This design was run with modified .lib files in place of the original ASAP7 PDK's. Gate delays, capacitances and power were changed (see the excerpt below), so these are not the results of the original ASAP7. The PDK's .lef, .gds and wire RC files are unchanged.

--- src/rtl/esticador_pkg.sv ---
// Shared types and helpers for the pulse stretcher: per-channel state encoding
// and the counter-width calculation used by every channel.
package esticador_pkg;

  typedef enum logic [1:0] {
    IDLE  = 2'd0,
    ATIVO = 2'd1,
    PAUSA = 2'd2
  } estado_t;

  function automatic int max_int(input int a, input int b);
    return (a > b) ? a : b;
  endfunction

  // Wide enough to hold the largest preload (LARGURA-1 or PAUSA-1), never below 1 bit.
  function automatic int largura_cnt(input int largura, input int pausa);
    int m;
    m = max_int(largura, pausa);
    return (m < 1) ? 1 : $clog2(m + 1);
  endfunction

endpackage

--- src/rtl/esticador_canal.sv ---
// Single-channel pulse stretcher: IDLE -> ATIVO (level high) -> PAUSA (holdoff) -> IDLE,
// with a sticky flag for dropped events. Build with ESTICADOR_REDISPARO_EN to retrigger in ATIVO.
module esticador_canal
  import esticador_pkg::*;
#(
  parameter int LARGURA = 4,
  parameter int PAUSA   = 2
) (
  input  logic clk,
  input  logic rst,
  input  logic entrada_i,
  input  logic limpa_perdido_i,
  output logic saida_o,
  output logic ocupado_o,
  output logic perdido_o
);

  localparam int CW = largura_cnt(LARGURA, PAUSA);
  localparam logic [CW-1:0] CNT_LARG  = CW'(LARGURA - 1);
  localparam logic [CW-1:0] CNT_PAUSA = (PAUSA > 0) ? CW'(PAUSA - 1) : '0;
  localparam bit SEM_PAUSA = (PAUSA == 0);

`ifdef ESTICADOR_REDISPARO_EN
  localparam bit REDISPARO = 1'b1;
`else
  localparam bit REDISPARO = 1'b0;
`endif

  estado_t       estado_q;
  logic [CW-1:0] cnt_q;
  logic          saida_q;
  logic          perdido_q;
  logic          entrada_ant_q;
  logic          novo;

  // A held input is one event, so drops and retriggers react only to a rising level.
  assign novo = entrada_i & ~entrada_ant_q;

  always_ff @(posedge clk) begin
    if (rst) begin
      estado_q      <= esticador_pkg::IDLE;
      cnt_q         <= '0;
      saida_q       <= 1'b0;
      perdido_q     <= 1'b0;
      entrada_ant_q <= 1'b0;
    end else begin
      entrada_ant_q <= entrada_i;
      if (limpa_perdido_i) begin
        perdido_q <= 1'b0;
      end
      case (estado_q)
        esticador_pkg::IDLE: begin
          if (entrada_i) begin
            estado_q <= esticador_pkg::ATIVO;
            cnt_q    <= CNT_LARG;
            saida_q  <= 1'b1;
          end
        end
        esticador_pkg::ATIVO: begin
          if (REDISPARO && novo) begin
            cnt_q <= CNT_LARG;
          end else if (cnt_q != '0) begin
            cnt_q <= cnt_q - 1'b1;
            if (novo) begin
              perdido_q <= 1'b1;
            end
          end else if (SEM_PAUSA && entrada_i) begin
            // No holdoff: a pulse on the final cycle chains straight into a new level.
            cnt_q <= CNT_LARG;
          end else begin
            saida_q <= 1'b0;
            cnt_q   <= CNT_PAUSA;
            if (SEM_PAUSA) begin
              estado_q <= esticador_pkg::IDLE;
            end else begin
              estado_q <= esticador_pkg::PAUSA;
            end
            if (novo) begin
              perdido_q <= 1'b1;
            end
          end
        end
        esticador_pkg::PAUSA: begin
          if (novo) begin
            perdido_q <= 1'b1;
          end
          if (cnt_q != '0) begin
            cnt_q <= cnt_q - 1'b1;
          end else begin
            estado_q <= esticador_pkg::IDLE;
          end
        end
        default: begin
          estado_q <= esticador_pkg::IDLE;
          cnt_q    <= '0;
          saida_q  <= 1'b0;
        end
      endcase
    end
  end

  assign saida_o   = saida_q;
  assign ocupado_o = (estado_q != esticador_pkg::IDLE);
  assign perdido_o = perdido_q;

endmodule

--- src/rtl/esticador_pulso.sv ---
// Multi-channel pulse-to-level stretcher; WIDTH independent copies of esticador_canal.
// Optional macro ESTICADOR_REDISPARO_EN: pulses during the high level retrigger it.
module esticador_pulso #(
  parameter int WIDTH   = 2,
  parameter int LARGURA = 4,
  parameter int PAUSA   = 2
) (
  input  logic             clk,
  input  logic             rst,
  input  logic [WIDTH-1:0] entrada,
  input  logic [WIDTH-1:0] limpa_perdido,
  output logic [WIDTH-1:0] saida,
  output logic [WIDTH-1:0] ocupado,
  output logic [WIDTH-1:0] perdido
);

  for (genvar i = 0; i < WIDTH; i++) begin : g_canal
    esticador_canal #(
      .LARGURA(LARGURA),
      .PAUSA  (PAUSA)
    ) u_canal (
      .clk            (clk),
      .rst            (rst),
      .entrada_i      (entrada[i]),
      .limpa_perdido_i(limpa_perdido[i]),
      .saida_o        (saida[i]),
      .ocupado_o      (ocupado[i]),
      .perdido_o      (perdido[i])
    );
  end

endmodule
--- config.mk ---
export PLATFORM = asap7
export DESIGN_NAME = esticador_pulso
export DESIGN_NICKNAME = d
export VERILOG_FILES = /design/src/rtl/esticador_pkg.sv /design/src/rtl/esticador_canal.sv /design/src/rtl/esticador_pulso.sv
export SDC_FILE = /design/constraint.sdc
export NUM_CORES = 1
export LEC_CHECK = 0
export BUFFER_PORTS_ARGS = -buffer_cell BUFx2_ASAP7_75t_R
export CORE_MARGIN = 2
export CORE_UTILIZATION = 51
export CORNER = TC
export DETAILED_ROUTE_END_ITERATION = 10
export GPL_TIMING_DRIVEN = 0
export PLACE_DENSITY = 0.77
export SYNTH_ARGS = -nofsm -noshare
export SYNTH_HDL_FRONTEND = slang
export SYNTH_HIERARCHICAL = 1
export SYNTH_MINIMUM_KEEP_SIZE = 0
export SYNTH_SLANG_ARGS = --single-unit
export TC_NLDM_LIB_FILES = /design/modified/asap7sc7p5t_AO_RVT_TT_nldm_211120.lib /design/modified/asap7sc7p5t_INVBUF_RVT_TT_nldm_220122.lib /design/modified/asap7sc7p5t_OA_RVT_TT_nldm_211120.lib /design/modified/asap7sc7p5t_SIMPLE_RVT_TT_nldm_211120.lib /design/modified/asap7sc7p5t_SEQ_RVT_TT_nldm_220123.lib
--- constraint.sdc ---
# times in ps, capacitances in fF
create_clock -name clk -period 320 [get_ports clk]
set_clock_uncertainty 20 [all_clocks]
set_input_delay 16 -clock clk [delete_from_list [all_inputs] [get_ports clk]]
set_output_delay 16 -clock clk [all_outputs]
set_load 5 [all_outputs]
--- asap7_excerpts/config.mk ---
# From asap7/config.mk (excerpt)
# A value set with ?= is a default, which the design's own settings replace.
export DONT_USE_CELLS          = *x1p*_ASAP7* *xp*_ASAP7*
export DONT_USE_CELLS          += SDF* ICG*
export PLACE_DENSITY ?= 0.60
export MIN_ROUTING_LAYER       ?= M2
export MIN_CLK_ROUTING_LAYER   ?= M4
export MAX_ROUTING_LAYER       ?= M7
--- asap7_excerpts/tech.lef ---
# From asap7/lef/asap7_tech_1x_201209.lef (excerpt)
LAYER M1
  TYPE ROUTING ;
  DIRECTION VERTICAL ;
  PITCH 0.036 ;
  WIDTH 0.018 ;
END M1
LAYER M2
  TYPE ROUTING ;
  DIRECTION HORIZONTAL ;
  WIDTH 0.018 ;
  PITCH 0.045 0.036 ;
END M2
LAYER M3
  TYPE ROUTING ;
  DIRECTION VERTICAL ;
  PITCH 0.036 ;
  WIDTH 0.018 ;
END M3
LAYER M4
  TYPE ROUTING ;
  DIRECTION HORIZONTAL ;
  PITCH 0.048 ;
  WIDTH 0.024 ;
END M4
LAYER M5
  TYPE ROUTING ;
  DIRECTION VERTICAL ;
  PITCH 0.048 ;
  WIDTH 0.024 ;
END M5
LAYER M6
  TYPE ROUTING ;
  DIRECTION HORIZONTAL ;
  PITCH 0.064 ;
  WIDTH 0.032 ;
END M6
LAYER M7
  TYPE ROUTING ;
  DIRECTION VERTICAL ;
  PITCH 0.064 ;
  WIDTH 0.032 ;
  TYPE ROUTING ;
  DIRECTION VERTICAL ;
END M7
# From asap7/lef/asap7sc7p5t_28_R_1x_220121a.lef (excerpt)
SITE asap7sc7p5t
  CLASS CORE ;
  SIZE 0.054 BY 0.270 ;
END asap7sc7p5t
--- asap7_excerpts/setRC.tcl ---
# From asap7/setRC.tcl (excerpt)
# Resistance in kohm and capacitance in fF, per um of wire. Final timing uses extracted values instead.
set_layer_rc -layer M2 -resistance 4.62311E-02 -capacitance 1.84542E-01
set_layer_rc -layer M3 -resistance 3.63251E-02 -capacitance 1.53955E-01
set_layer_rc -layer M4 -resistance 2.03083E-02 -capacitance 1.89434E-01
set_layer_rc -layer M5 -resistance 1.93005E-02 -capacitance 1.71593E-01
set_layer_rc -layer M6 -resistance 1.18619E-02 -capacitance 1.76146E-01
set_layer_rc -layer M7 -resistance 1.25311E-02 -capacitance 1.47030E-01
set_wire_rc -signal -resistance 3.23151E-02 -capacitance 1.73323E-01
set_wire_rc -clock -resistance 5.13971E-02 -capacitance 1.44549E-01
--- asap7_excerpts/modified/cells.lib ---
/* modified .lib (not the original values) */
/* An excerpt, not the whole library; the values are the modified ones that the flow read. It holds,
   for a selection of cell families, the type with the most total area after synthesis of the first
   run. It also covers part of the worst setup path after layout of the first run. Delay tables are
   given for some arcs of that path, cut to the rows and columns near its slews and loads. Of an
   arc's conditions, only those that set its delay on the path are kept. Further tables are
   examples, with their first few index points only. All files have the units and conditions of the
   first. Other cells, attributes and tables are omitted. */
/* /design/modified/asap7sc7p5t_AO_RVT_TT_nldm_211120.lib (modified) */
library (asap7sc7p5t_AO_RVT_TT_nldm_211120) {
  delay_model : table_lookup;
  capacitive_load_unit (1,ff);
  leakage_power_unit : "1pW";
  time_unit : "1ps";
  voltage_unit : "1V";
  input_threshold_pct_fall : 50;
  input_threshold_pct_rise : 50;
  nom_voltage : 0.7;
  output_threshold_pct_fall : 50;
  output_threshold_pct_rise : 50;
  slew_lower_threshold_pct_fall : 10;
  slew_lower_threshold_pct_rise : 10;
  slew_upper_threshold_pct_fall : 90;
  slew_upper_threshold_pct_rise : 90;
  lu_table_template (delay_template_7x7_x1) {
    variable_1 : input_net_transition;
    variable_2 : total_output_net_capacitance;
  }
  cell (AO21x1_ASAP7_75t_R) {
    area : 0.08748;
    leakage_power () {
      value : 63.0932;
    }
    pin (Y) {
      direction : output;
      function : "(A1 * A2) + (B)";
      timing () {
        related_pin : "A1";
        timing_sense : positive_unate;
        timing_type : combinational;
        cell_rise (delay_template_7x7_x1) {
          index_1 ("5, 10");
          index_2 ("0.72, 1.44");
          values ( \
            "16.6602, 19.9302", \
            "17.7672, 21.0356" \
          );
        }
      }
    }
    pin (A1) {
      direction : input;
      capacitance : 0.505983;
      rise_capacitance : 0.505983;
      fall_capacitance : 0.498206;
    }
    pin (A2) {
      direction : input;
      capacitance : 0.518718;
      rise_capacitance : 0.518718;
      fall_capacitance : 0.518345;
    }
    pin (B) {
      direction : input;
      capacitance : 0.519371;
      rise_capacitance : 0.513704;
      fall_capacitance : 0.519371;
    }
  }
}
/* /design/modified/asap7sc7p5t_INVBUF_RVT_TT_nldm_220122.lib (modified) */
library (asap7sc7p5t_INVBUF_RVT_TT_nldm_211120) {
  lu_table_template (delay_template_7x7_x1) {
    variable_1 : input_net_transition;
    variable_2 : total_output_net_capacitance;
  }
  power_lut_template (power_template_7x7_x1) {
    variable_1 : input_transition_time;
    variable_2 : total_output_net_capacitance;
  }
  cell (BUFx6f_ASAP7_75t_R) {
    area : 0.1458;
    leakage_power () {
      value : 216.914;
    }
    pin (Y) {
      direction : output;
      function : "A";
      timing () {
        related_pin : "A";
        timing_sense : positive_unate;
        timing_type : combinational;
        cell_rise (delay_template_7x7_x1) {
          index_1 ("5, 10");
          index_2 ("2.88, 5.76");
          values ( \
            "19.5362, 22.7568", \
            "21.8385, 25.0524" \
          );
        }
      }
      internal_power () {
        related_pin : "A";
        rise_power (power_template_7x7_x1) {
          index_1 ("5, 10, 20");
          index_2 ("2.88, 5.76, 11.52");
          values ( \
            "0.555798, 0.580975, 0.606086", \
            "0.544356, 0.567725, 0.593127", \
            "0.528329, 0.547806, 0.569606" \
          );
        }
      }
    }
    pin (A) {
      direction : input;
      capacitance : 0.842009;
      rise_capacitance : 0.841183;
      fall_capacitance : 0.842009;
    }
  }
  cell (INVx1_ASAP7_75t_R) {
    area : 0.04374;
    leakage_power () {
      value : 23.0215;
    }
    pin (Y) {
      direction : output;
      function : "!A";
      timing () {
        related_pin : "A";
        timing_sense : negative_unate;
        timing_type : combinational;
        cell_rise (delay_template_7x7_x1) {
          index_1 ("5, 10");
          index_2 ("0.72, 1.44, 2.88");
          values ( \
            "12.7092, 18.1079, 28.6589", \
            "16.0068, 21.3733, 31.8557" \
          );
        }
      }
    }
    pin (A) {
      direction : input;
      capacitance : 0.570334;
      rise_capacitance : 0.570334;
      fall_capacitance : 0.570075;
    }
  }
}
/* /design/modified/asap7sc7p5t_OA_RVT_TT_nldm_211120.lib (modified) */
library (asap7sc7p5t_OA_RVT_TT_nldm_211120) {
  lu_table_template (delay_template_7x7_x1) {
    variable_1 : input_net_transition;
    variable_2 : total_output_net_capacitance;
  }
  cell (OA211x2_ASAP7_75t_R) {
    area : 0.11664;
    leakage_power () {
      value : 63.3784;
    }
    pin (Y) {
      direction : output;
      function : "(A1 * B * C) + (A2 * B * C)";
    }
    pin (A1) {
      direction : input;
      capacitance : 0.434402;
      rise_capacitance : 0.429979;
      fall_capacitance : 0.434402;
    }
    pin (A2) {
      direction : input;
      capacitance : 0.460048;
      rise_capacitance : 0.459819;
      fall_capacitance : 0.460048;
    }
    pin (B) {
      direction : input;
      capacitance : 0.350493;
      rise_capacitance : 0.350493;
      fall_capacitance : 0.344919;
    }
    pin (C) {
      direction : input;
      capacitance : 0.359964;
      rise_capacitance : 0.359964;
      fall_capacitance : 0.352312;
    }
  }
  cell (OAI21x1_ASAP7_75t_R) {
    area : 0.11664;
    pin (Y) {
      direction : output;
      function : "(!A1 * !A2) + (!B)";
      timing () {
        related_pin : "B";
        timing_sense : negative_unate;
        timing_type : combinational;
        when : "(!A1 * A2)";
        cell_rise (delay_template_7x7_x1) {
          index_1 ("40, 80, 160");
          index_2 ("0.72, 1.44, 2.88");
          values ( \
            "17.799, 21.9981, 28.6143", \
            "23.8071, 29.6437, 38.7944", \
            "31.9095, 39.9491, 52.5184" \
          );
        }
      }
    }
    pin (A1) {
      direction : input;
      capacitance : 0.990036;
      rise_capacitance : 0.990036;
      fall_capacitance : 0.976375;
    }
    pin (A2) {
      direction : input;
      capacitance : 0.847722;
      rise_capacitance : 0.847722;
      fall_capacitance : 0.847656;
    }
    pin (B) {
      direction : input;
      capacitance : 1.11311;
      rise_capacitance : 1.11121;
      fall_capacitance : 1.11311;
    }
  }
}
/* /design/modified/asap7sc7p5t_SIMPLE_RVT_TT_nldm_211120.lib (modified) */
library (asap7sc7p5t_SIMPLE_RVT_TT_nldm_211120) {
  lu_table_template (delay_template_7x7_x1) {
    variable_1 : input_net_transition;
    variable_2 : total_output_net_capacitance;
  }
  power_lut_template (power_template_7x7_x1) {
    variable_1 : input_transition_time;
    variable_2 : total_output_net_capacitance;
  }
  cell (AND2x2_ASAP7_75t_R) {
    area : 0.08748;
    leakage_power () {
      value : 112.34;
    }
    pin (Y) {
      direction : output;
      function : "(A * B)";
      timing () {
        related_pin : "A";
        timing_sense : positive_unate;
        timing_type : combinational;
        cell_rise (delay_template_7x7_x1) {
          index_1 ("20, 40");
          index_2 ("1.44, 2.88, 5.76");
          values ( \
            "38.9353, 44.9852, 55.5598", \
            "45.3744, 51.5254, 62.2588" \
          );
        }
      }
      internal_power () {
        related_pin : "B";
        rise_power (power_template_7x7_x1) {
          index_1 ("5, 10, 20");
          index_2 ("1.44, 2.88");
          values ( \
            "0.164591, 0.172043", \
            "0.161412, 0.168782", \
            "0.155686, 0.159963" \
          );
        }
      }
    }
    pin (A) {
      direction : input;
      capacitance : 0.45916;
      rise_capacitance : 0.45916;
      fall_capacitance : 0.446598;
    }
    pin (B) {
      direction : input;
      capacitance : 0.500006;
      rise_capacitance : 0.499724;
      fall_capacitance : 0.500006;
    }
  }
  cell (AND3x2_ASAP7_75t_R) {
    area : 0.10206;
    pin (Y) {
      direction : output;
      function : "(A * B * C)";
      timing () {
        related_pin : "A";
        timing_sense : positive_unate;
        timing_type : combinational;
        cell_fall (delay_template_7x7_x1) {
          index_1 ("40, 80, 160");
          index_2 ("1.44, 2.88");
          values ( \
            "46.1926, 51.1762", \
            "59.2138, 64.7107", \
            "76.425, 82.5408" \
          );
        }
      }
    }
    pin (A) {
      direction : input;
      capacitance : 0.560935;
      rise_capacitance : 0.559708;
      fall_capacitance : 0.560935;
    }
    pin (B) {
      direction : input;
      capacitance : 0.523265;
      rise_capacitance : 0.523265;
      fall_capacitance : 0.512401;
    }
    pin (C) {
      direction : input;
      capacitance : 0.554908;
      rise_capacitance : 0.554908;
      fall_capacitance : 0.543273;
    }
  }
  cell (MAJx2_ASAP7_75t_R) {
    area : 0.13122;
    leakage_power () {
      value : 145.514;
    }
    pin (Y) {
      direction : output;
      function : "(A * B) + (A * C) + (B * C)";
      timing () {
        related_pin : "A";
        timing_sense : positive_unate;
        timing_type : combinational;
        cell_rise (delay_template_7x7_x1) {
          index_1 ("5, 10, 20");
          index_2 ("1.44, 2.88");
          values ( \
            "39.4698, 46.4736", \
            "42.1565, 49.1464", \
            "48.0481, 55.0106" \
          );
        }
      }
    }
    pin (A) {
      direction : input;
      capacitance : 0.573713;
      rise_capacitance : 0.573364;
      fall_capacitance : 0.573713;
    }
    pin (B) {
      direction : input;
      capacitance : 1.0826;
      rise_capacitance : 1.07402;
      fall_capacitance : 1.0826;
    }
    pin (C) {
      direction : input;
      capacitance : 0.92065;
      rise_capacitance : 0.92065;
      fall_capacitance : 0.919851;
    }
  }
  cell (NAND2x1_ASAP7_75t_R) {
    area : 0.08748;
    leakage_power () {
      value : 56.566;
    }
    pin (Y) {
      direction : output;
      function : "(!A) + (!B)";
      timing () {
        related_pin : "A";
        timing_sense : negative_unate;
        timing_type : combinational;
        cell_rise (delay_template_7x7_x1) {
          index_1 ("5, 10");
          index_2 ("0.72, 1.44");
          values ( \
            "18.3675, 23.6141", \
            "21.4037, 26.8226" \
          );
        }
      }
    }
    pin (A) {
      direction : input;
      capacitance : 1.00008;
      rise_capacitance : 1.00008;
      fall_capacitance : 0.963511;
    }
    pin (B) {
      direction : input;
      capacitance : 1.00023;
      rise_capacitance : 0.998731;
      fall_capacitance : 1.00023;
    }
  }
  cell (NOR2x1_ASAP7_75t_R) {
    area : 0.08748;
    leakage_power () {
      value : 42.6727;
    }
    pin (Y) {
      direction : output;
      function : "(!A * !B)";
      timing () {
        related_pin : "A";
        timing_sense : negative_unate;
        timing_type : combinational;
        cell_rise (delay_template_7x7_x1) {
          index_1 ("5, 10");
          index_2 ("0.72, 1.44");
          values ( \
            "10.1608, 13.2324", \
            "11.8069, 14.9027" \
          );
        }
      }
    }
    pin (A) {
      direction : input;
      capacitance : 0.710966;
      rise_capacitance : 0.684258;
      fall_capacitance : 0.710966;
    }
    pin (B) {
      direction : input;
      capacitance : 0.722198;
      rise_capacitance : 0.722198;
      fall_capacitance : 0.720444;
    }
  }
  cell (OR2x2_ASAP7_75t_R) {
    area : 0.08748;
    leakage_power () {
      value : 121.651;
    }
    pin (Y) {
      direction : output;
      function : "(A) + (B)";
    }
    pin (A) {
      direction : input;
      capacitance : 0.471247;
      rise_capacitance : 0.460776;
      fall_capacitance : 0.471247;
    }
    pin (B) {
      direction : input;
      capacitance : 0.484311;
      rise_capacitance : 0.484311;
      fall_capacitance : 0.48319;
    }
  }
  cell (OR3x1_ASAP7_75t_R) {
    area : 0.08748;
    pin (Y) {
      direction : output;
      function : "(A) + (B) + (C)";
      timing () {
        related_pin : "C";
        timing_sense : positive_unate;
        timing_type : combinational;
        cell_fall (delay_template_7x7_x1) {
          index_1 ("20, 40");
          index_2 ("1.44, 2.88, 5.76");
          values ( \
            "65.3381, 76.4782, 95.8347", \
            "72.3379, 83.5551, 102.857" \
          );
        }
      }
    }
    pin (A) {
      direction : input;
      capacitance : 0.550103;
      rise_capacitance : 0.550103;
      fall_capacitance : 0.548153;
    }
    pin (B) {
      direction : input;
      capacitance : 0.514348;
      rise_capacitance : 0.503821;
      fall_capacitance : 0.514348;
    }
    pin (C) {
      direction : input;
      capacitance : 0.514614;
      rise_capacitance : 0.503105;
      fall_capacitance : 0.514614;
    }
  }
  cell (XNOR2x2_ASAP7_75t_R) {
    area : 0.16038;
    leakage_power () {
      value : 118.269;
    }
    pin (Y) {
      direction : output;
      function : "(A * B) + (!A * !B)";
      timing () {
        related_pin : "A";
        timing_sense : positive_unate;
        timing_type : combinational;
        when : "B";
        cell_rise (delay_template_7x7_x1) {
          index_1 ("5, 10, 20");
          index_2 ("1.44, 2.88");
          values ( \
            "36.6443, 42.8286", \
            "38.5764, 44.7599", \
            "42.3384, 48.5014" \
          );
        }
      }
    }
    pin (A) {
      direction : input;
      capacitance : 0.836483;
      rise_capacitance : 0.832818;
      fall_capacitance : 0.836483;
    }
    pin (B) {
      direction : input;
      capacitance : 0.808699;
      rise_capacitance : 0.808699;
      fall_capacitance : 0.718762;
    }
  }
}
/* /design/modified/asap7sc7p5t_SEQ_RVT_TT_nldm_220123.lib (modified) */
library (asap7sc7p5t_SEQ_RVT_TT_nldm_220123) {
  lu_table_template (delay_template_7x7) {
    variable_1 : input_net_transition;
    variable_2 : total_output_net_capacitance;
  }
  power_lut_template (passive_power_template_7x1) {
    variable_1 : input_transition_time;
  }
  cell (DFFHQNx1_ASAP7_75t_R) {
    area : 0.2916;
    leakage_power () {
      value : 110.274;
    }
    pin (QN) {
      direction : output;
      function : "IQN";
      timing () {
        related_pin : "CLK";
        timing_sense : non_unate;
        timing_type : rising_edge;
        cell_fall (delay_template_7x7) {
          index_1 ("20, 40, 80");
          index_2 ("2.88, 5.76");
          values ( \
            "98.4896, 117.632", \
            "107.156, 126.302", \
            "119.078, 138.235" \
          );
        }
      }
    }
    pin (CLK) {
      direction : input;
      capacitance : 0.346557;
      rise_capacitance : 0.346361;
      fall_capacitance : 0.346557;
      internal_power () {
        when : "(!D * !QN)";
        fall_power (passive_power_template_7x1) {
          index_1 ("5, 10, 20");
          values ( \
            "0.550884, 0.547589, 0.541926" \
          );
        }
      }
    }
    pin (D) {
      direction : input;
      capacitance : 0.40794;
      rise_capacitance : 0.40794;
      fall_capacitance : 0.405665;
    }
    ff (IQN,IQNN) {
      clocked_on : "CLK";
      next_state : "!D";
    }
  }
}
(results with the modified .lib)
# == Word level (Yosys, flattened, before mapping) ==
# Cells that the tools add are included.
# totals
wordCells,72
reg_bits,16
# classes
n_reduce_logical,14
n_mux,28
n_eq_ne,12
n_bitwise,6
addsub,2
# op_table
op,count
2-to-1 mux 3 bit,6
one-hot mux 3 bit (3 select lines),2
2-to-1 mux 2 bit,6
inequality test 2 bit (second input constant),6
one-hot mux 2 bit (3 select lines),2
AND reduction 3 bit,4
2-to-1 mux 1 bit,10
one-hot mux 1 bit (3 select lines),2
nonzero test 3 bit,2
subtractor 3 x 1 -> 3 bit (second input constant),2
== test 2 x 1 -> 1 bit (second input constant),2
== test 2 bit (second input constant),2
zero test 2 bit,2
inequality test 2 x 1 -> 1 bit (second input constant),2
inverter 1 bit,4
AND reduction 2 bit,2
nonzero test 2 bit,2
OR reduction 2 bit,2
bitwise AND 1 bit,2

# == Depth between registers and ports, before layout ==
# Gate-level depths: netlist of the first run.
# depth
ltp_word,4
mapped_depth,5

# == Hierarchy ==
# The synthesis of the first run kept the hierarchy.
# modules_own_cells
mod,instances,seq_area_each_um2,area_each_um2,cells_each
esticador_canal,2,2.333,6.255,47

# == Least setup slack after synthesis of the first run ==
# No wires, ideal clock.
# synth_timing
kind,flip-flop to flip-flop
start,reg g_canal[0].u_canal.cnt_q[1]
end,reg g_canal[0].u_canal.cnt_q[1]
t_arrival_ps,298.3
path_stages_with_launch,6
setup_ps,8.2
path_slack_ps,-6.4
n_path_buf,1
required_ps,291.8
cell_sequence,DFFHQNx1 OR2x2 OAI21x1 MAJx2 OA211x2 BUFx6f
# synth_via
elab_chain_len,3
word_cells_on_any_way,7
cone_classes,1 x add/sub; 1 x eq/ne; 3 x mux; 2 x reduce/logical
# synth_rtl
item,line_no,source
"start, declared",esticador_canal.sv:30,logic [CW-1:0] cnt_q;
"start signal, assigned",esticador_canal.sv:63,cnt_q <= cnt_q - 1'b1;
"start signal, assigned",esticador_canal.sv:88,cnt_q <= cnt_q - 1'b1;
subtractor 3 x 1 -> 3 bit / nonzero test 3 bit (equally long branches),n/a,
"2-to-1 mux 3 bit, or another cell as far along",esticador_canal.sv:87,if (cnt_q != '0) begin
one-hot mux 3 bit (3 select lines) / AND reduction 2 bit (equally long branches),n/a,
# Parallel ways exist; a longest one is shown, timed or not. The select of a mux whose other input is x is not followed.
# A chain may end at the register's enable or synchronous reset.

# == Final worst setup path of the first run ==
# layout_timing
start,reg g_canal[0].u_canal.cnt_q[1]
end,reg g_canal[0].u_canal.estado_q[1]
# layout_via
elab_chain_len,3
word_cells_on_any_way,4
cone_classes,2 x eq/ne; 2 x reduce/logical
# layout_rtl
item,line_no,source
nonzero test 3 bit (*),"esticador_canal.sv:62, esticador_canal.sv:87",
inequality test 2 bit (no source line),n/a,
AND reduction 3 bit (no source line) (*),n/a,
"end signal, assigned",esticador_canal.sv:74,estado_q <= esticador_pkg::IDLE;
"end signal, assigned",esticador_canal.sv:90,estado_q <= esticador_pkg::IDLE;
"end signal, assigned",esticador_canal.sv:94,estado_q <= esticador_pkg::IDLE;
"end, declared",esticador_canal.sv:29,estado_t estado_q;
# Mark *: on every way between the ends. The rest lies on a longest branch, timed or not.

# == The excerpt's cells in the synthesized netlist of the first run ==
# synth_cell_usage
cell_type,count,total_area_um2
DFFHQNx1,16,4.666
AND2x2,8,0.700
BUFx6f,4,0.583
AO21x1,6,0.525
INVx1,12,0.525
NAND2x1,6,0.525
OA211x2,4,0.467
OAI21x1,4,0.467
OR2x2,4,0.350
XNOR2x2,2,0.321
MAJx2,2,0.262
NOR2x1,2,0.175
OR3x1,2,0.175
types not in the excerpt (10),22,2.770
total,94,12.510

# == Cell delays on the worst setup path of the routed design of the first run ==
# Extracted parasitics: loads include the wires, and delays are computed at the effective capacitance, not at the whole load.
# layout_path_start
kind,flip-flop to flip-flop
launch_clock_arrival_ps,53.9
# layout_path_arcs
cell_type,arc,edges,wire_delay_in_ps,input_transition_ps,fanout,load_fF,arc_delay_ps,t_out_ps
DFFHQNx1,CLK->QN,rise->fall,0.0,31.5,5,3.60,108.0,161.9
AND3x2,A->Y,fall->fall,0.6,62.7,3,2.35,56.8,219.2
OR3x1,C->Y,fall->fall,0.3,23.0,2,2.26,72.6,292.1
OAI21x1,B->Y,fall->rise,0.2,43.1,1,0.55,17.2,309.6
AND2x2,A->Y,rise->rise,0.0,25.8,1,0.48,36.8,346.4
# layout_capture
t_arrival_ps,346.4
required_ps,338.4
path_slack_ps,-8.0

(results with the modified .lib)
==> impl_metrics.yaml, run 1 <==
drt:
  vias: 806
  route.detailed.drc: 0
  drt_pre_antenna_iters: 3
  ant_nets: 0
  viasPerCell: 5.234
  drt_iter0_drc: 16
  wl_per_cell_um: 1.260
  routed_wl_um: 194
timing:
  slew_headroom_pct: 78.63
  finalHoldViolCount: 0
  max_freq_mhz: 3049
  min_period_ps: 328.0
  maxSlewViolCount: 0
  final.setup.tns_ps: -8.008
  period_share_pct: 102.5
  setup_viol: 1
  finalWorstSetupSlack_ps: -8.008
  rsz0062_at_grt: "true"
  max_slew.worst_pin.slew_ps: 68.37
global_routing:
  grt_first_pass_wirelength_um: 347
  globalRouteTotalUtil_pct: 3.380
  grt_pass1_vias: 816
  grt_max_degree: 10
  grt_overflow: 0
clocking:
  cts_sinks: 16
  cts_tree: "built"
  cts.clk_slew.worst_paths_ps: 31
  clk_path_buf_depth: 2
  cts_max_level: 1
  worstSkewPairLatency_ps: 54
  root_buffer: "BUFx2"
  cts_buffers: 3
floorplanning:
  rows: 17
  start_util_pct: 56.08
  die_x_um: 8.952
  num_io_pins: 12
  fp.dieH_um: 8.952
  die-area_um2: 80.14
  core_area_um2: 22.31
critical_path:
  cp-start-kind: "flop"
  crit_arrival_ps: 346
  crit_family: "simple AND/OR/NAND/NOR gates"
  max_stage_delay_ps: 108
  end_kind: "flop"
  worstSetupPathType: "reg2reg"
  cp_num_buf_inv: 0
  crit_required_ps: 338
  worstPathCellList: "AND3x2 > OR3x1 > OAI21x1 > AND2x2"
  slowest_stage: "DFFHQNx1"
  critPathMaxFanout: 5
status:
  status: "finished, violations left"
  violations: "negative setup slack"
placement:
  gp_congestion: 0.5000
  dpl.hpwl_um: 136.8
  post-place-cells: 137
  dp_slack_ps: -17.19
  port_buffers: 9
synth:
  ys_types: 23
  synth_xor_area_share_pct: 2.564
  yosysWarnings: 34
  synth_comb_area_leader: "compound AO/OA/AOI/OAI gates"
  avgSynthCellArea_um2: 0.1331
  syn_inst: 94
  synthAdderAreaFrac_pct: 2.098
  synth_area_um2: 12.51
  synth_compound_area_share_pct: 22.14
  synth_fp_nets: 100
  ys_seq_elements: 16
  yosysSeqAreaShare_pct: 37.30
  synthSimpleGateAreaFrac_pct: 20.51
pwr:
  peakVddDrop_v: 0.003993
  powerDensity_nw_per_um2: 9758
  leakagePower_nw: 7.825
final_layout:
  final_common_cell: "BUFx2"
  diodes: 0
  stdcell_count: 154
  final_nets: 127
  most-common-layout-cells: "BUFx2 (24), DFFHQNx1 (16), INVx1 (12), AND2x2 (8), BUFx6f (7)"
  syn_to_final_growth_pct: 25.40
  fillers: 134
  layout-drive-gt1-share_pct: 51.67
  utilization_pct: 70.33
worst_hold_path:
  hold_class: "in2reg"
job:
  maxCapViolations: 0
-- where the power goes --
part	total, mW	switching, mW	internal [mW]
clock network	0.0319	0.0150	0.0169
registers	0.0670	0.00363	0.0634
logic	0.0541	0.0244	0.0298
-- cell usage after synthesis (all sizes together) --
cell     n  area (um2)
AO32     2      0.2333
INV     14      0.6707
OAI21    4      0.4666
AOI21    2      0.2333
DFFHQN  16       4.666
XNOR2    2      0.3208
MAJ      2      0.2624
AND3     4      0.3499
OA21     2      0.2041
OAI22    2      0.2916
OA211    4      0.4666
NAND2    8      0.8165
OR3      2      0.1750
OR2      4      0.3499
AO21     6      0.5249
NOR2     2      0.1750
AND2     8      0.6998
AOI211   2      0.3499
BUF      8       1.254
-- area by class of cell --
| cell class | instances | area (um2) | share of cell area [%] |
|---|---|---|---|
| multi-input combinational | 56 | 5.949 | 37.92 |
| sequential | 16 | 4.666 | 29.74 |
| timing repair buffer | 24 | 2.114 | 13.48 |
| tap | 34 | 0.9914 | 6.320 |
| buffer | 6 | 0.9623 | 6.134 |
| inverter | 14 | 0.6707 | 4.275 |
| clock buffer | 4 | 0.3353 | 2.138 |
-- path summary, 6_finish.rpt --
path,startpoint,end,slack (ps),cells past startpoint
setup / recovery,g_canal[0].u_canal/cnt_q[1],g_canal[0].u_canal/estado_q[1],-8,4
setup reg to reg,g_canal[0].u_canal/cnt_q[1],g_canal[0].u_canal/estado_q[1],-8,4
hold / removal,rst,g_canal[0].u_canal/cnt_q[2],1,4
hold reg to reg,g_canal[0].u_canal/cnt_q[2],g_canal[0].u_canal/cnt_q[2],68,1
-- kinds of logic (layout without fill, tap and decap cells) --
family,after synthesis,after routing
AND/OR/NAND/NOR,28,28
buffers and inverters,22,48
flip-flops,16,16
XOR/XNOR,2,2
AO/OA/AOI/OAI,24,24
adder cells (fa/ha/maj),2,2
-- worst min-delay path: stages --
cell and delay [ps]:
BUFx2 17, BUFx2 29, BUFx2 31, AOI211x1 10
-- per-stage QoR --
step / power (mW) / hold WS (ps) / cell area [um2]
after floorplan: 0.1118 / -14.17 / 12.51
after global placement: 0.1182 / 23.44 / 14.16
after detailed placement: 0.1187 / 23.95 / 14.16
after CTS: 0.1536 / 1.177 / 15.59
after global routing: 0.1591 / 3.108 / 15.69
final: 0.1531 / 1.405 / 15.69
-- layer usage --
| layer | GRT usage, % | vias to the layer above | routed length, um |
|---|---|---|---|
| M2 | 7.523 | 422 | 85 |
| M3 | 5.914 | 22 | 86 |
| M7 | 0 | - | 0 |
| M4 | 2.119 | 7 | 20 |
| M5 | 1.047 | 0 | 3 |
| M6 | 0 | 0 | 0 |
| M1 | - | 355 | - |
-- registers in the layout, summed over array words and instances, names as in the netlist --
name,count
g_canal.u_canal/entrada_ant_q,2
g_canal.u_canal/estado_q,4
g_canal.u_canal/perdido_o,2
g_canal.u_canal/saida_o,2
g_canal.u_canal/cnt_q,6
-- what timing repair did --
action	4_1_cts	5_1_grt
setup endpoints to repair	6	4
pin swaps	5	3
setup buffers	4	1
endpoints found under the hold margin	10	1
hold buffers	9	1
gates resized for setup	0	2
No activity file was read; power rests on OpenSTA's default activity.
==> inputs of run 2 (changes only) <==
--- a/config.mk
+++ b/config.mk
@@ -12,6 +12,8 @@
 export DETAILED_ROUTE_END_ITERATION = 10
 export GPL_TIMING_DRIVEN = 0
 export PLACE_DENSITY = 0.77
+export RECOVER_POWER = 50
+export REMOVE_ABC_BUFFERS = 1
 export SYNTH_ARGS = -nofsm -noshare
 export SYNTH_HDL_FRONTEND = slang
 export SYNTH_HIERARCHICAL = 1
(results with the modified .lib)
==> impl_metrics.yaml, run 2 (synthesis gave the netlist of run 1 again) <==
pwr:
  leakagePower_nw: 8.273
  powerDensity_nw_per_um2: 9905
  peakVddDrop_v: 0.003915
critical_path:
  end_kind: "flop"
  cp-start-kind: "flop"
  critPathMaxFanout: 5
  r2r-start: "g_canal[0].u_canal/cnt_q[1]"
  worstSetupPathType: "reg2reg"
  crit_required_ps: 342
  crit_arrival_ps: 353
  crit_start: "g_canal[0].u_canal/cnt_q[1]"
floorplanning:
  die_x_um: 8.952
  start_util_pct: 56.08
  num_io_pins: 12
  rows: 17
  core_area_um2: 22.31
  die-area_um2: 80.14
  fp.dieH_um: 8.952
final_layout:
  fillers: 122
  final_nets: 130
  syn_to_final_growth_pct: 29.37
  multi_input_area_um2: 6.007
  diodes: 0
  regMostFlops: "g_canal.u_canal/cnt_q"
  final-seq-area_um2: 4.724
  most-common-layout-cells: "BUFx2 (21), BUFx6f (14), DFFHQNx1 (12), INVx1 (11), AND2x2 (8)"
  utilization_pct: 72.55
  layout-drive-gt1-share_pct: 57.72
  top_regs: "g_canal.u_canal/cnt_q x6, g_canal.u_canal/estado_q x4"
  final_common_cell: "BUFx2"
  largest_reg_flops: 6
timing:
  maxSlewViolCount: 0
  rsz0062_at_grt: "true"
  fin_hold_ws_ps: 0.06224
  setup_viol: 3
  finalWorstSetupSlack_ps: -10.91
  max_slew.worst_pin.slew_ps: 81.54
  period_share_pct: 103.4
  slew_headroom_pct: 74.52
  max_freq_mhz: 3022
  finalHoldViolCount: 0
  min_period_ps: 330.9
clocking:
  root_buffer: "BUFx2"
  cts_tree: "built"
  cts_max_level: 1
  worstSkewPairLatency_ps: 57
  cts_buffers: 3
  cts.clk_slew.worst_paths_ps: 29
  clk_path_buf_depth: 2
  cts_sinks: 16
placement:
  dpl.hpwl_um: 133.4
  port_buffers: 11
  gp_congestion: 0.4925
drt:
  wl_per_cell_um: 1.408
  viasPerCell: 5.389
  route.detailed.drc: 0
  drt_pre_antenna_iters: 2
  routed_wl_um: 221
  drt_iter0_drc: 27
  ant_nets: 0
  vias: 846
worst_hold_path:
  hp-start: "rst"
  hold_class: "in2reg"
global_routing:
  grt_overflow: 0
  grt_max_degree: 10
  globalRouteTotalUtil_pct: 3.524
  grt_first_pass_wirelength_um: 349
  grt_pass1_vias: 787
status:
  violations: "negative setup slack"
  status: "finished, violations left"
job:
  maxCapViolations: 0
## run 2: final timing paths
| check | endpoint | slack [ps] | cells past startpoint |
|---|---|---|---|
| setup / recovery | g_canal[0].u_canal/estado_q[1] | -11 | 4 |
| hold / removal | g_canal[0].u_canal/cnt_q[2] | 0.06 | 4 |
| setup reg to reg | g_canal[0].u_canal/estado_q[1] | -11 | 4 |
| hold reg to reg | g_canal[0].u_canal/cnt_q[2] | 68 | 1 |
## run 2: where the power goes
| part | total, mW | internal (mW) | switching [mW] |
|---|---|---|---|
| sequential | 0.0693 | 0.0638 | 0.00552 |
| combinational | 0.0589 | 0.0342 | 0.0247 |
| clock | 0.0321 | 0.0169 | 0.0152 |
| total | 0.160 | 0.115 | 0.0455 |
## run 2: layout make-up
type	instances	area share, %
repair buffers	33	21.26
flip-flops and latches	16	29.19
inverters	14	4.234
multi-input cells	56	37.12
well taps	34	6.126
clock buffers	4	2.072
## run 2: what timing repair did
action                                  4_1_cts  5_1_grt
endpoints found under the setup margin        8        8
setup buffers                                 9        4
endpoints found under the hold margin        10        0
hold buffers                                  9        0
gates resized for setup                       7        5
pin swaps                                     4        5
## run 2: metal layers
layer / up-vias / global-route usage (%) / wire (um)
M7: - / 0 / 0
M6: 0 / 0 / 0
M5: 0 / 1.779 / 10
M4: 10 / 2.222 / 20
M3: 31 / 6.226 / 101
M2: 444 / 7.178 / 89
M1: 361 / - / -
## run 2: worst max-delay path, cell delays in order (launching register included)
cell	delay (ps)
DFFHQNx1	109
AND3x2	61
OR3x1	69
OAI21x1	18
AND2x2	39
## run 2: stage by stage
stage | setup TNS, ps | std cells | setup WS (ps) | power (mW) | instance area (um2)
global route | -46.71 | 157 | -18.00 | 0.1655 | 16.18
CTS | -5.849 | 153 | -5.849 | 0.1541 | 15.45
finish | -13.21 | 157 | -10.91 | 0.1603 | 16.18
floorplan | -149.0 | 86 | -29.24 | 0.1027 | 11.26
global placement | -145.2 | 131 | -41.51 | 0.1099 | 13.05
detailed placement | -164.1 | 131 | -43.97 | 0.1106 | 13.05
==> inputs of run 3 (changes only) <==
--- a/config.mk
+++ b/config.mk
@@ -11,9 +11,10 @@
 export CORNER = TC
 export DETAILED_ROUTE_END_ITERATION = 10
 export GPL_TIMING_DRIVEN = 0
-export PLACE_DENSITY = 0.77
+export PLACE_DENSITY = 0.74
 export RECOVER_POWER = 50
 export REMOVE_ABC_BUFFERS = 1
+export SETUP_SLACK_MARGIN = 15.0
 export SYNTH_ARGS = -nofsm -noshare
 export SYNTH_HDL_FRONTEND = slang
 export SYNTH_HIERARCHICAL = 1
(results with the modified .lib)
==> impl_metrics.yaml, run 3 (synthesis gave the netlist of run 1 again) <==
status:
  status: "finished, violations left"
  violations: "negative setup slack"
final_layout:
  final_nets: 132
  multi_input_area_um2: 5.992
  stdcell_count: 159
  stdcell_area_um2: 16.49
  diodes: 0
  layout-drive-gt1-share_pct: 58.40
  final-seq-area_um2: 4.724
  fillers: 104
  regMostFlops: "g_canal.u_canal/cnt_q"
  largest_reg_flops: 6
  most-common-layout-cells: "BUFx2 (22), BUFx6f (16), DFFHQNx1 (12), INVx1 (10), AND2x2 (8)"
  top_regs: "g_canal.u_canal/cnt_q x6, g_canal.u_canal/estado_q x4"
  syn_to_final_growth_pct: 31.81
  final_common_cell: "BUFx2"
pwr:
  p_int_uw: 114.9
  clkPwrFrac_pct: 20.3
  powerDensity_nw_per_um2: 9775
  peakVddDrop_v: 0.003440
  p_sw_uw: 46.31
  fin_total_pwr_uw: 161.2
  leakagePower_nw: 8.691
  p_seq_share_pct: 42.8
  p_comb_share_pct: 36.9
  switching_share_pct: 28.73
floorplanning:
  rows: 17
  die_x_um: 8.952
  core_area_um2: 22.31
  fp.dieH_um: 8.952
  start_util_pct: 56.08
  num_io_pins: 12
  die-area_um2: 80.14
drt:
  drt_iter0_drc: 20
  route.detailed.drc: 0
  wl_m2_um: 81
  wl_m4_um: 20
  wl_per_cell_um: 1.358
  top_layer_used: "M5"
  viasPerCell: 5.535
  drt_pre_antenna_iters: 2
  ant_nets: 0
  routed_wl_um: 216
  vias: 880
  dr_wl_m3_um: 107
critical_path:
  cp-start-kind: "flop"
  worstSetupPathType: "reg2reg"
  crit_required_ps: 343
  critPathMaxFanout: 5
  ff2ff_setup_slack_ps: -8
  crit_arrival_ps: 351
  end_kind: "flop"
clocking:
  cts_buffers: 3
  cts.clk_slew.worst_paths_ps: 33
  cts_max_level: 1
  clk_path_buf_depth: 2
  cts_tree: "built"
  cts_sinks: 16
  root_buffer: "BUFx2"
  worstSkewPairLatency_ps: 55
job:
  maxCapViolations: 0
timing:
  setup_viol: 1
  maxSlewViolCount: 0
  max_slew.worst_pin.slew_ps: 71.90
  final.setup.tns_ps: -8.273
  max_freq_mhz: 3046
  finalHoldViolCount: 0
  rsz0062_at_grt: "true"
  slew_headroom_pct: 77.53
  finalWorstSetupSlack_ps: -8.273
  period_share_pct: 102.6
  min_period_ps: 328.3
placement:
  post-place-cells: 131
  gp_congestion: 0.4952
  placed_area_um2: 13.05
  port_buffers: 11
  dp_slack_ps: -45.66
  dpl.hpwl_um: 137.1
worst_hold_path:
  hold_class: "in2reg"
global_routing:
  grt_overflow: 0
  grt_max_degree: 10
  globalRouteTotalUtil_pct: 3.345
  grt_pass1_vias: 857
  grt_first_pass_wirelength_um: 344
## run 3: cell types whose count changed in the layout (fill, tap and decap cells not counted), sizes merged
cell,delta
BUF,+2
## run 3: path summary, 6_finish.rpt
kind / from / endpoint / cells after the start
max: g_canal[1].u_canal/cnt_q[1] / g_canal[1].u_canal/estado_q[1] / 4
min: entrada[1] / g_canal[1].u_canal/entrada_ant_q / 3
max reg2reg: g_canal[1].u_canal/cnt_q[1] / g_canal[1].u_canal/estado_q[1] / 4
min reg2reg: g_canal[0].u_canal/cnt_q[2] / g_canal[0].u_canal/cnt_q[2] / 1
## run 3: power by group through the flow
stage	Sequential (mW)	Combinational [mW]	Clock [mW]
2_1_floorplan	0.0723	0.0304	0
3_3_place_gp	0.0730	0.0369	0
3_5_place_dp	0.0732	0.0375	0
4_1_cts	0.0692	0.0525	0.0322
5_1_grt	0.0694	0.0619	0.0345
6_report	0.0690	0.0594	0.0327
## run 3: timing repair
action	in CTS	in global routing
endpoints found under the setup margin	12	10
gates resized for setup	8	8
pin swaps	6	5
setup buffers	9	5
hold buffers	9	1
hold endpoints to repair	10	1
## run 3: metal layers
layer  track usage [%]  vias to the layer above
M1                   -                      365
M2               6.631                      472
M4               1.705                        8
M6                   0                        0
M5               1.675                        0
M7                   0                        -
M3               6.381                       35
## run 3: final cells by class
type | instances | share of cell area (%)
flip-flops and latches | 16 | 28.65
clock buffers | 4 | 2.034
multi-input cells | 56 | 36.34
well taps | 34 | 6.012
inverters | 14 | 4.421
repair buffers | 35 | 22.55
## run 3: metrics by stage
stage,hold slack (ps),util [%]
global route,2.866,73.92
CTS,2.400,69.35
finish,3.298,73.92
global placement,22.72,58.50
floorplan,-14.17,-
detailed placement,22.97,58.50
## run 3: critical path: stages, from the launching register on
cell	delay [ps]
DFFHQNx1	110
AND3x1	54
OR3x1	74
OAI21x1	18
AND2x2	39
